`config.mk`:
```
export PLATFORM = asap7
export DESIGN_NAME = dds_sweep_ctrl
export DESIGN_NICKNAME = d
export VERILOG_FILES = /design/src/rtl/dds_sweep_pkg.sv /design/src/rtl/dds_sweep_dwell_timer.sv /design/src/rtl/dds_sweep_ctrl.sv
export SDC_FILE = /design/constraint.sdc
export NUM_CORES = 1
export LEC_CHECK = 0
export ABC_AREA = 0
export ABC_CLOCK_PERIOD_IN_PS = 880
export CORE_ASPECT_RATIO = 0.6
export CORE_MARGIN = 1.5
export CORE_UTILIZATION = 30
export CORNER = WC
export DETAILED_ROUTE_END_ITERATION = 8
export DONT_BUFFER_PORTS = 1
export SYNTH_ARGS = -nofsm -noshare
export SYNTH_HDL_FRONTEND = slang
export SYNTH_SLANG_ARGS = --single-unit
```
`constraint.sdc`:
```
# times in ps, capacitances in fF
create_clock -name clock -period 880 [get_ports clock]
set_clock_uncertainty 5 [all_clocks]
set_input_delay 132 -clock clock [delete_from_list [all_inputs] [get_ports clock]]
set_output_delay 132 -clock clock [all_outputs]
set_load 0.5 [all_outputs]
```
`src/rtl/dds_sweep_pkg.sv`:
```
// Shared constants and types for the DDS frequency sweep controller.
// Optional marker feature is enabled with DDS_SWEEP_MARKER_EN.
package dds_sweep_pkg;

    localparam int FW_WIDTH_DEF    = 32;
    localparam int DWELL_WIDTH_DEF = 24;

    localparam logic [1:0] SWEEP_SINGLE = 2'b00;
    localparam logic [1:0] SWEEP_SAW    = 2'b01;
    localparam logic [1:0] SWEEP_TRI    = 2'b10;

    typedef enum logic [1:0] {
        IDLE = 2'b00,
        UP   = 2'b01,
        DOWN = 2'b10
    } sweep_state_t;

endpackage

```
`src/rtl/dds_sweep_dwell_timer.sv`:
```
// Dwell down-counter: expire is high on the last cycle of each dwell period.
// Reloads from the value captured at load, or from that captured value on expire.
module dds_sweep_dwell_timer
    import dds_sweep_pkg::*;
#(
    parameter int DWELL_WIDTH = DWELL_WIDTH_DEF
) (
    input  logic                   clock,
    input  logic                   rst,
    input  logic                   load,
    input  logic                   run,
    input  logic [DWELL_WIDTH-1:0] load_val,
    output logic                   expire
);

    logic [DWELL_WIDTH-1:0] cnt_q, cnt_d;
    logic [DWELL_WIDTH-1:0] reload_q, reload_d;

    always_comb begin
        cnt_d    = cnt_q;
        reload_d = reload_q;
        expire   = run && !load && (cnt_q == '0);
        if (load) begin
            cnt_d    = load_val;
            reload_d = load_val;
        end else if (expire) begin
            cnt_d = reload_q;
        end else if (run) begin
            cnt_d = cnt_q - 1'b1;
        end
    end

    always_ff @(posedge clock) begin
        if (rst) begin
            cnt_q    <= '0;
            reload_q <= '0;
        end else begin
            cnt_q    <= cnt_d;
            reload_q <= reload_d;
        end
    end

endmodule

```
`src/rtl/dds_sweep_ctrl.sv`:
```
// Linear frequency-word sweep (single / sawtooth / triangle) feeding the DDS core.
// Define DDS_SWEEP_MARKER_EN to add the marker_word input and marker crossing pulse.
module dds_sweep_ctrl
    import dds_sweep_pkg::*;
#(
    parameter int FW_WIDTH    = FW_WIDTH_DEF,
    parameter int DWELL_WIDTH = DWELL_WIDTH_DEF
) (
    input  logic                   clock,
    input  logic                   rst,
    input  logic                   start,
    input  logic                   abort,
    input  logic [1:0]             mode,
    input  logic [FW_WIDTH-1:0]    start_word,
    input  logic [FW_WIDTH-1:0]    stop_word,
    input  logic [FW_WIDTH-1:0]    step_word,
    input  logic [DWELL_WIDTH-1:0] dwell_cnt,
`ifdef DDS_SWEEP_MARKER_EN
    input  logic [FW_WIDTH-1:0]    marker_word,
    output logic                   marker,
`endif
    output logic [FW_WIDTH-1:0]    fre_word,
    output logic                   busy,
    output logic                   done
);

    sweep_state_t          state_q, state_d;
    logic [FW_WIDTH-1:0]   fre_q, fre_d;
    logic                  busy_q, busy_d;
    logic                  done_q, done_d;
    logic [1:0]            mode_q, mode_d;
    logic [FW_WIDTH-1:0]   start_q, start_d;
    logic [FW_WIDTH-1:0]   stop_q, stop_d;
    logic [FW_WIDTH-1:0]   step_q, step_d;
    logic                  degen_q, degen_d;

    logic                  timer_load;
    logic                  expire;
    logic [FW_WIDTH:0]     up_sum;
    logic [FW_WIDTH:0]     dn_dif;
    logic [FW_WIDTH-1:0]   up_nxt;
    logic [FW_WIDTH-1:0]   dn_nxt;
    logic                  at_stop;
    logic                  at_start;

    dds_sweep_dwell_timer #(.DWELL_WIDTH(DWELL_WIDTH)) u_dwell (
        .clock    (clock),
        .rst      (rst),
        .load     (timer_load),
        .run      (state_q != IDLE),
        .load_val (dwell_cnt),
        .expire   (expire)
    );

    // Extra bit catches carry/borrow so the endpoints clamp instead of wrapping.
    always_comb begin
        up_sum   = {1'b0, fre_q} + {1'b0, step_q};
        dn_dif   = {1'b0, fre_q} - {1'b0, step_q};
        up_nxt   = (up_sum[FW_WIDTH] || (up_sum[FW_WIDTH-1:0] >= stop_q))  ? stop_q  : up_sum[FW_WIDTH-1:0];
        dn_nxt   = (dn_dif[FW_WIDTH] || (dn_dif[FW_WIDTH-1:0] <= start_q)) ? start_q : dn_dif[FW_WIDTH-1:0];
        at_stop  = (fre_q == stop_q);
        at_start = (fre_q == start_q);
    end

    always_comb begin
        state_d    = state_q;
        fre_d      = fre_q;
        busy_d     = busy_q;
        done_d     = 1'b0;
        mode_d     = mode_q;
        start_d    = start_q;
        stop_d     = stop_q;
        step_d     = step_q;
        degen_d    = degen_q;
        timer_load = 1'b0;
        case (state_q)
            IDLE: begin
                if (start) begin
                    mode_d     = mode;
                    start_d    = start_word;
                    stop_d     = stop_word;
                    step_d     = step_word;
                    degen_d    = (step_word == '0) || (start_word >= stop_word);
                    fre_d      = start_word;
                    busy_d     = 1'b1;
                    state_d    = UP;
                    timer_load = 1'b1;
                end
            end
            UP: begin
                if (expire) begin
                    if (degen_q || at_stop) begin
                        if (!degen_q && mode_q == SWEEP_SAW) begin
                            fre_d = start_q;
                        end else if (!degen_q && mode_q == SWEEP_TRI) begin
                            fre_d   = dn_nxt;
                            state_d = DOWN;
                        end else begin
                            done_d  = 1'b1;
                            busy_d  = 1'b0;
                            state_d = IDLE;
                        end
                    end else begin
                        fre_d = up_nxt;
                    end
                end
            end
            DOWN: begin
                if (expire) begin
                    if (at_start) begin
                        fre_d   = up_nxt;
                        state_d = UP;
                    end else begin
                        fre_d = dn_nxt;
                    end
                end
            end
            default: begin
                state_d = IDLE;
                busy_d  = 1'b0;
            end
        endcase
        // Abort overrides everything, including a start in the same cycle.
        if (abort) begin
            state_d    = IDLE;
            fre_d      = fre_q;
            busy_d     = 1'b0;
            done_d     = 1'b0;
            timer_load = 1'b0;
        end
    end

    always_ff @(posedge clock) begin
        if (rst) begin
            state_q <= IDLE;
            fre_q   <= '0;
            busy_q  <= 1'b0;
            done_q  <= 1'b0;
            mode_q  <= SWEEP_SINGLE;
            start_q <= '0;
            stop_q  <= '0;
            step_q  <= '0;
            degen_q <= 1'b0;
        end else begin
            state_q <= state_d;
            fre_q   <= fre_d;
            busy_q  <= busy_d;
            done_q  <= done_d;
            mode_q  <= mode_d;
            start_q <= start_d;
            stop_q  <= stop_d;
            step_q  <= step_d;
            degen_q <= degen_d;
        end
    end

`ifdef DDS_SWEEP_MARKER_EN
    logic [FW_WIDTH-1:0] mk_word_q, mk_word_d;
    logic                marker_q, marker_d;
    logic                cross_up;
    logic                cross_dn;

    always_comb begin
        mk_word_d = mk_word_q;
        marker_d  = 1'b0;
        cross_up  = (fre_q < mk_word_q) && (mk_word_q <= fre_d);
        cross_dn  = (fre_q > mk_word_q) && (mk_word_q >= fre_d);
        if (!abort) begin
            case (state_q)
                IDLE: begin
                    if (start) begin
                        mk_word_d = marker_word;
                        marker_d  = (start_word == marker_word);
                    end
                end
                UP: begin
                    if (expire) begin
                        if (degen_q || at_stop) begin
                            // The sawtooth wrap only counts when it lands exactly on the marker.
                            if (!degen_q && mode_q == SWEEP_SAW) begin
                                marker_d = (start_q == mk_word_q);
                            end else if (!degen_q && mode_q == SWEEP_TRI) begin
                                marker_d = cross_dn;
                            end
                        end else begin
                            marker_d = cross_up;
                        end
                    end
                end
                DOWN: begin
                    if (expire) begin
                        marker_d = at_start ? cross_up : cross_dn;
                    end
                end
                default: marker_d = 1'b0;
            endcase
        end
    end

    always_ff @(posedge clock) begin
        if (rst) begin
            mk_word_q <= '0;
            marker_q  <= 1'b0;
        end else begin
            mk_word_q <= mk_word_d;
            marker_q  <= marker_d;
        end
    end

    assign marker = marker_q;
`endif

    assign fre_word = fre_q;
    assign busy     = busy_q;
    assign done     = done_q;

endmodule
```
==> results of run 1 <==
## synthesized netlist by cell type, drive strengths merged
master / number / share of area [%]
AND5: 12 / 0.47
AO22: 31 / 1.4
NOR2: 96 / 2.8
AND4: 37 / 1.3
OA22: 8 / 0.40
OA31: 9 / 0.67
OR3: 77 / 2.3
AO222: 1 / 0.059
OR4: 40 / 1.4
NOR3: 10 / 0.54
XOR2: 88 / 4.8
AO21: 109 / 3.2
OAI21: 58 / 2.3
AO32: 21 / 0.83
DFFHQN: 183 / 18
OR2: 90 / 2.7
AOI22: 11 / 0.54
OR5: 21 / 0.83
FA: 2 / 0.14
AND3: 96 / 2.8
NAND3: 8 / 0.44
AOI211: 21 / 1.2
OAI22: 8 / 0.40
OA211: 183 / 7.2
AO31: 8 / 0.63
MAJ: 58 / 2.6
AOI21: 20 / 0.79
AND2: 144 / 4.3
OA222: 1 / 0.059
NAND2: 202 / 6.0
AOI221: 9 / 0.62
AO211: 19 / 1.5
OA21: 168 / 5.8
AO221: 88 / 4.4
BUF: 286 / 7.7
INV: 207 / 3.1
OA33: 1 / 0.049
XNOR2: 103 / 5.6
## sequential cells by signal, indices dropped and copies added (netlist names)
| register | count |
|---|---|
| fre_word | 32 |
| step_q | 32 |
| busy | 1 |
| u_dwell.cnt_q | 24 |
| mode_q | 2 |
| start_q | 32 |
| done | 1 |
| state_q | 2 |
| stop_q | 32 |
| u_dwell.reload_q | 24 |
| degen_q | 1 |
## final timing paths
kind                               startpoint                               end  slack, ps  depth (start not counted)
max                  fre_word[4]$_SDFFE_PP0P_         fre_word[23]$_SDFFE_PP0P_        -78                         18
min                                       rst     u_dwell.cnt_q[9]$_SDFFE_PP0P_         16                          2
max reg2reg          fre_word[4]$_SDFFE_PP0P_         fre_word[23]$_SDFFE_PP0P_        -78                         18
min reg2reg  u_dwell.reload_q[0]$_SDFFE_PP0P_  u_dwell.reload_q[0]$_SDFFE_PP0P_         74                          1
## metrics by stage
step | total power, mW | utilization, %
6_report | 0.904 | 34.0
5_1_grt | 0.926 | 34.0
4_1_cts | 0.895 | 33.9
3_5_place_dp | 0.670 | 32.7
3_3_place_gp | 0.671 | 32.7
2_1_floorplan | 0.573 | -
## area by class of cell
type                            instances  area [µm²]
Sequential cell                       183        53.4
Fill cell                            4545         642
Timing Repair Buffer                  534        42.6
Clock buffer                           22        6.02
Tap cell                              223        6.50
Clock inverter                         10        2.14
Inverter                              207        9.17
Multi-Input combinational cell       1858         210
## what timing repair did
| item | 4_1_cts | 5_1_grt |
|---|---|---|
| setup endpoints to repair | 32 | 32 |
| hold endpoints to repair | 5 | 0 |
| hold buffers | 1 | 0 |
| cloned | 2 | 0 |
| pin swaps | 4 | 7 |
| gates resized for setup | 18 | 5 |
| setup buffers | 22 | 5 |
## layout by cell type, fill, tap and decap left out, types with 40 or more instances in the layout
cell / instances
BUFx2: 433
OA21x2: 168
AND3x1: 96
AND2x2: 138
AO221x1: 88
AO21x1: 109
BUFx3: 73
MAJx2: 58
OR4x1: 40
OAI21x1: 58
XOR2x2: 88
NAND2x1: 198
NOR2x1: 93
DFFHQNx1: 183
OR2x2: 90
INVx1: 201
XNOR2x2: 97
OR3x1: 75
OA211x2: 183
## cell families (layout without fill, tap and decap cells)
| group | Yosys count | after routing |
|---|---|---|
| AO/OA/AOI/OAI | 774 | 774 |
| XOR/XNOR | 191 | 191 |
| flip-flops | 183 | 183 |
| AND/OR/NAND/NOR | 833 | 833 |
| adder cells (fa/ha/maj) | 60 | 60 |
| buffers and inverters | 493 | 773 |
## per-layer routing
| layer | wire length, µm | GRT usage [%] | vias to the layer above |
|---|---|---|---|
| M7 | 0 | 0 | - |
| M6 | 71 | 0.307 | 0 |
| M5 | 525 | 3.08 | 18 |
| M4 | 1860 | 6.45 | 286 |
| M3 | 3820 | 15.3 | 2351 |
| M2 | 4090 | 25.2 | 14108 |
| M1 | - | - | 9461 |
## report_power, final
part / switching [mW] / internal [mW] / leakage [nW]
clock network: 0.0974 / 0.121 / 151
registers: 0.0182 / 0.213 / 508
logic: 0.218 / 0.233 / 3580
==> flow_summary.ini, run 1 <==
[worst_setup_path]
critPathBufInv = 4
critical_path.endpoint_type = flip-flop
criticalPathCategory = reg2reg
path_max_fanout = 6
slowest_stage = DFFHQNx1
path_cells = BUFx3 > XNOR2x1 > BUFx2 > OR4x1 > OA211x2 > NOR2x2 > OA31x2 > AO21x1 > XNOR2x2 > XOR2x2 > AND5x1 > AOI221x1 > OA21x2 > BUFx6f > BUFx12f > NAND2x2 > OA211x2 > OA21x2
worstPathRequired_ps = 972
crit_family = compound AO/OA/AOI/OAI gates
slowest_delay_ps = 86
start_kind = flip-flop
critical_path_arrival_ps = 1049

[drt]
drtPass1Iterations = 5
wl_per_cell_um = 3.42
drt_iter0_drc = 682
ant_nets = 0
via_per_inst = 8.63
wirelength_um = 10400
drc = 0
vias = 26224

[cells_and_area]
antenna-diode-count = 0
stdcell_area_um2 = 330
final_cells = 3037
drive_gt1_share_pct = 51.8
area_growth_pct = 12.0
nets = 2929

[floorplan]
initial_core_util_pct = 30.3
die_x_um = 43.5
rows = 89
dieArea_um2 = 1190
die_y_um = 27.3
core_region_area_um2 = 972
boundaryPins = 160

[sta]
final_max_slew_viol_count = 0
grt_setup_unrepaired = true
hold_violations = 0
slew_headroom_pct = 18.3
finalSetupViolCount = 32
fin_crit_ps = 958
period_share_pct = 109
fmax_mhz = 1040
fin_tns_setup_ps = -2234
whs_ps = 16.5
worst_slack_ps = -77.7
tightest_slew_ps = 262

[clock_network]
cts_sinks = 183
clk_path_buf_depth = 2
clk_latency_ps = 123
cts_tree = done
htreeDepth = 4
cts.clk_slew.worst_paths_ps = 25
cts_buffers = 17
root_buffer = BUFx8

[pwr]
power_leakage_nw = 4240
powerDensity_nw_per_um2 = 2740
peakVddDrop_uv = 1590

[global_route]
grt_pass1_wl_um = 14300
globalRouteOverflowTotal = 0
grt_pass1_vias = 21467
grt_max_degree = 94
grt_usage_pct = 10.1

[synthesis]
synth_cells = 2534
synth_cell_type_count = 46
netlist_area_um2 = 295
syn_nets = 2662
synth_adder_area_share_pct = 2.72
synthXorXnorAreaFrac_pct = 10.4
synth_comb_area_leader = compound AO/OA/AOI/OAI gates
synth-seq-area-share_pct = 18.1
ys_warn_count = 1
synth_compound_area_share_pct = 32.1
syn_area_per_cell_um2 = 0.116
synth-simple-area-share_pct = 25.9
ys_ff_latch = 183

[run_status]
violations = setup timing
status = finished, violations left

[placement]
gp_congestion = 0.653
dp_cells = 2974
place_area_um2 = 318
port_buffers = 0
dp.final_hpwl_um = 8490
dp_slack_ps = -75.4

[run]
maxCapViolCount = 0

[hold_path]
hp-class = in2reg
Power figures use the tool's default switching activity.
==> run 2: changes to the inputs <==
- BUFFER_PORTS_ARGS: not set -> -buffer_cell BUFx2_ASAP7_75t_R
- DONT_BUFFER_PORTS: 1 -> not set
==> run 2 against run 1 <==
  * The flow still finishes with violations (setup timing)
  * Sequential share of layout area is 0.45 points lower
  * Hold slack better by 20 ps
  * Flip-flop and latch count stayed put
  * Cell area is 2.9% higher
  * Combinational power is 3% higher
  * Fmax is 0.64% lower
  * Non-clock buffer count is 127 higher
==> flow_summary.ini, run 2 (synthesis gave the netlist of run 1 again) <==
[floorplan]
rows = 89
initial_core_util_pct = 30.3
die_y_um = 27.3
dieArea_um2 = 1190
die_x_um = 43.5
core_region_area_um2 = 972
boundaryPins = 160

[placement]
port_buffers = 159
gp_congestion = 0.663
dp.final_hpwl_um = 8510
dp_cells = 3108
dp_slack_ps = -71.3

[drt]
top_layer = M6
drt_iter0_drc = 644
wirelength_um = 10400
vias = 26818
drtPass1Iterations = 4
m4WireLength_um = 1770
wl_per_cell_um = 3.28
via_per_inst = 8.48
wl_m3_um = 4040
ant_nets = 0
drc = 0
wl_m2_um = 4210

[sta]
fin_crit_ps = 964
hold_violations = 0
grt_setup_unrepaired = true
period_share_pct = 110
finalSetupViolCount = 32
fmax_mhz = 1040
slew_headroom_pct = 18.7
tightest_slew_ps = 260
final_max_slew_viol_count = 0
worst_slack_ps = -83.9

[cells_and_area]
layout_commonest_cell = BUFx2
layout_common_cells = 558 x BUFx2, 201 x INVx1, 200 x NAND2x1, 183 x OA211x2, 183 x DFFHQNx1
final_cells = 3162
nFillCells = 4663
regArea_um2 = 53.4
nets = 3056
area_growth_pct = 15.2
drive_gt1_share_pct = 53.8
utilization_pct = 35.0
multi_input_area_um2 = 211
antenna-diode-count = 0

[clock_network]
cts_tree = done
cts_buffers = 17
clk_path_buf_depth = 2
clk_latency_ps = 133
cts_hold_buf = 0
cts.clk_slew.worst_paths_ps = 24
htreeDepth = 4
root_buffer = BUFx8
cts_sinks = 183

[pwr]
power_leakage_nw = 4370
powerDensity_nw_per_um2 = 2710
peakVddDrop_uv = 1540

[worst_setup_path]
critical_path_arrival_ps = 1079
slowest_delay_ps = 101
worstPathRequired_ps = 995
criticalPathCategory = reg2reg
start_kind = flip-flop
critical_path.endpoint_type = flip-flop
path_max_fanout = 11
slowest_stage = DFFHQNx1
path_cells = BUFx3 > OA22x2 > OR4x1 > OA211x2 > OR3x2 > OA211x2 > OR2x2 > OR5x1 > AO221x1 > AND3x2 > AO21x1 > OA21x2 > BUFx6f > BUFx12f > AND2x2 > OA21x2 > OA31x2

[global_route]
grt_pass1_wl_um = 14300
globalRouteOverflowTotal = 0
grt_usage_pct = 10.1
grt_pass1_vias = 22061
grt_max_degree = 60

[run]
maxCapViolCount = 0

[run_status]
violations = setup timing
status = finished, violations left

[hold_path]
hp-class = in2reg
==> run 2: changes by cell type in the layout (fill, tap and decap cells not counted), moves of 3 or more <==
| cell | delta |
|---|---|
| BUFx2 | +125 |
| BUFx5 | -3 |
| CKINVDCx8 | -3 |
| BUFx3 | -3 |
| BUFx6f | +10 |
| CKINVDCx6p67 | +3 |
==> run 2: layout make-up <==
cell class                      count  share of cell area, %
Timing Repair Buffer              661                   15.3
Clock inverter                      8                  0.528
Multi-Input combinational cell   1858                   62.0
Clock buffer                       22                   1.87
Tap cell                          223                   1.91
Inverter                          207                   2.70
Sequential cell                   183                   15.7
==> run 2: worst max-delay path: cells and delay by family (launching register included) <==
kind / cells / cell delay [ps]
AO/OA/AOI/OAI: 8 / 391
AND/OR/NAND/NOR: 6 / 309
buffers and inverters: 3 / 127
flip-flops: 1 / 101
==> run 2: timing repair <==
| item | 4_1_cts | 5_1_grt |
|---|---|---|
| endpoints found under the setup margin | 32 | 32 |
| setup buffers | 11 | 10 |
| gates cloned | 2 | 1 |
| pin swaps | 1 | 17 |
| gates resized for setup | 13 | 19 |
==> run 2: metal layers <==
metal  up-vias  global-route usage (%)
M7           -                       0
M6           0                       0
M5           2                    2.19
M4         213                    5.93
M3        2318                    16.2
M2       14575                    25.4
M1        9710                       -
==> run 2: where the power goes <==
| group | total [mW] | switching, mW | internal [mW] |
|---|---|---|---|
| clock network | 0.222 | 0.0943 | 0.127 |
| logic | 0.468 | 0.224 | 0.240 |
| registers | 0.233 | 0.0194 | 0.213 |
| total | 0.922 | 0.338 | 0.580 |
==> run 2: path summary, 6_finish.rpt <==
kind | startpoint | to | slack (ps) | depth (start not counted)
max | fre_word[3]$_SDFFE_PP0P_ | fre_word[2]$_SDFFE_PP0P_ | -84 | 17
min | dwell_cnt[16] | u_dwell.reload_q[16]$_SDFFE_PP0P_ | 37 | 2
max reg2reg | fre_word[3]$_SDFFE_PP0P_ | fre_word[2]$_SDFFE_PP0P_ | -84 | 17
min reg2reg | u_dwell.reload_q[20]$_SDFFE_PP0P_ | u_dwell.reload_q[20]$_SDFFE_PP0P_ | 73 | 1
==> run 2: per-stage QoR <==
step | total power, mW | hold slack (ps) | instance area, µm² | TNS [ps]
floorplan | 0.573 | 70.5 | 295 | -111
global placement | 0.684 | 72.3 | 328 | -2084
finish | 0.922 | 36.8 | 340 | -2428
detailed placement | 0.684 | 73.6 | 328 | -1984
CTS | 0.906 | 36.4 | 338 | -1543
global route | 0.945 | 30.3 | 340 | -2711
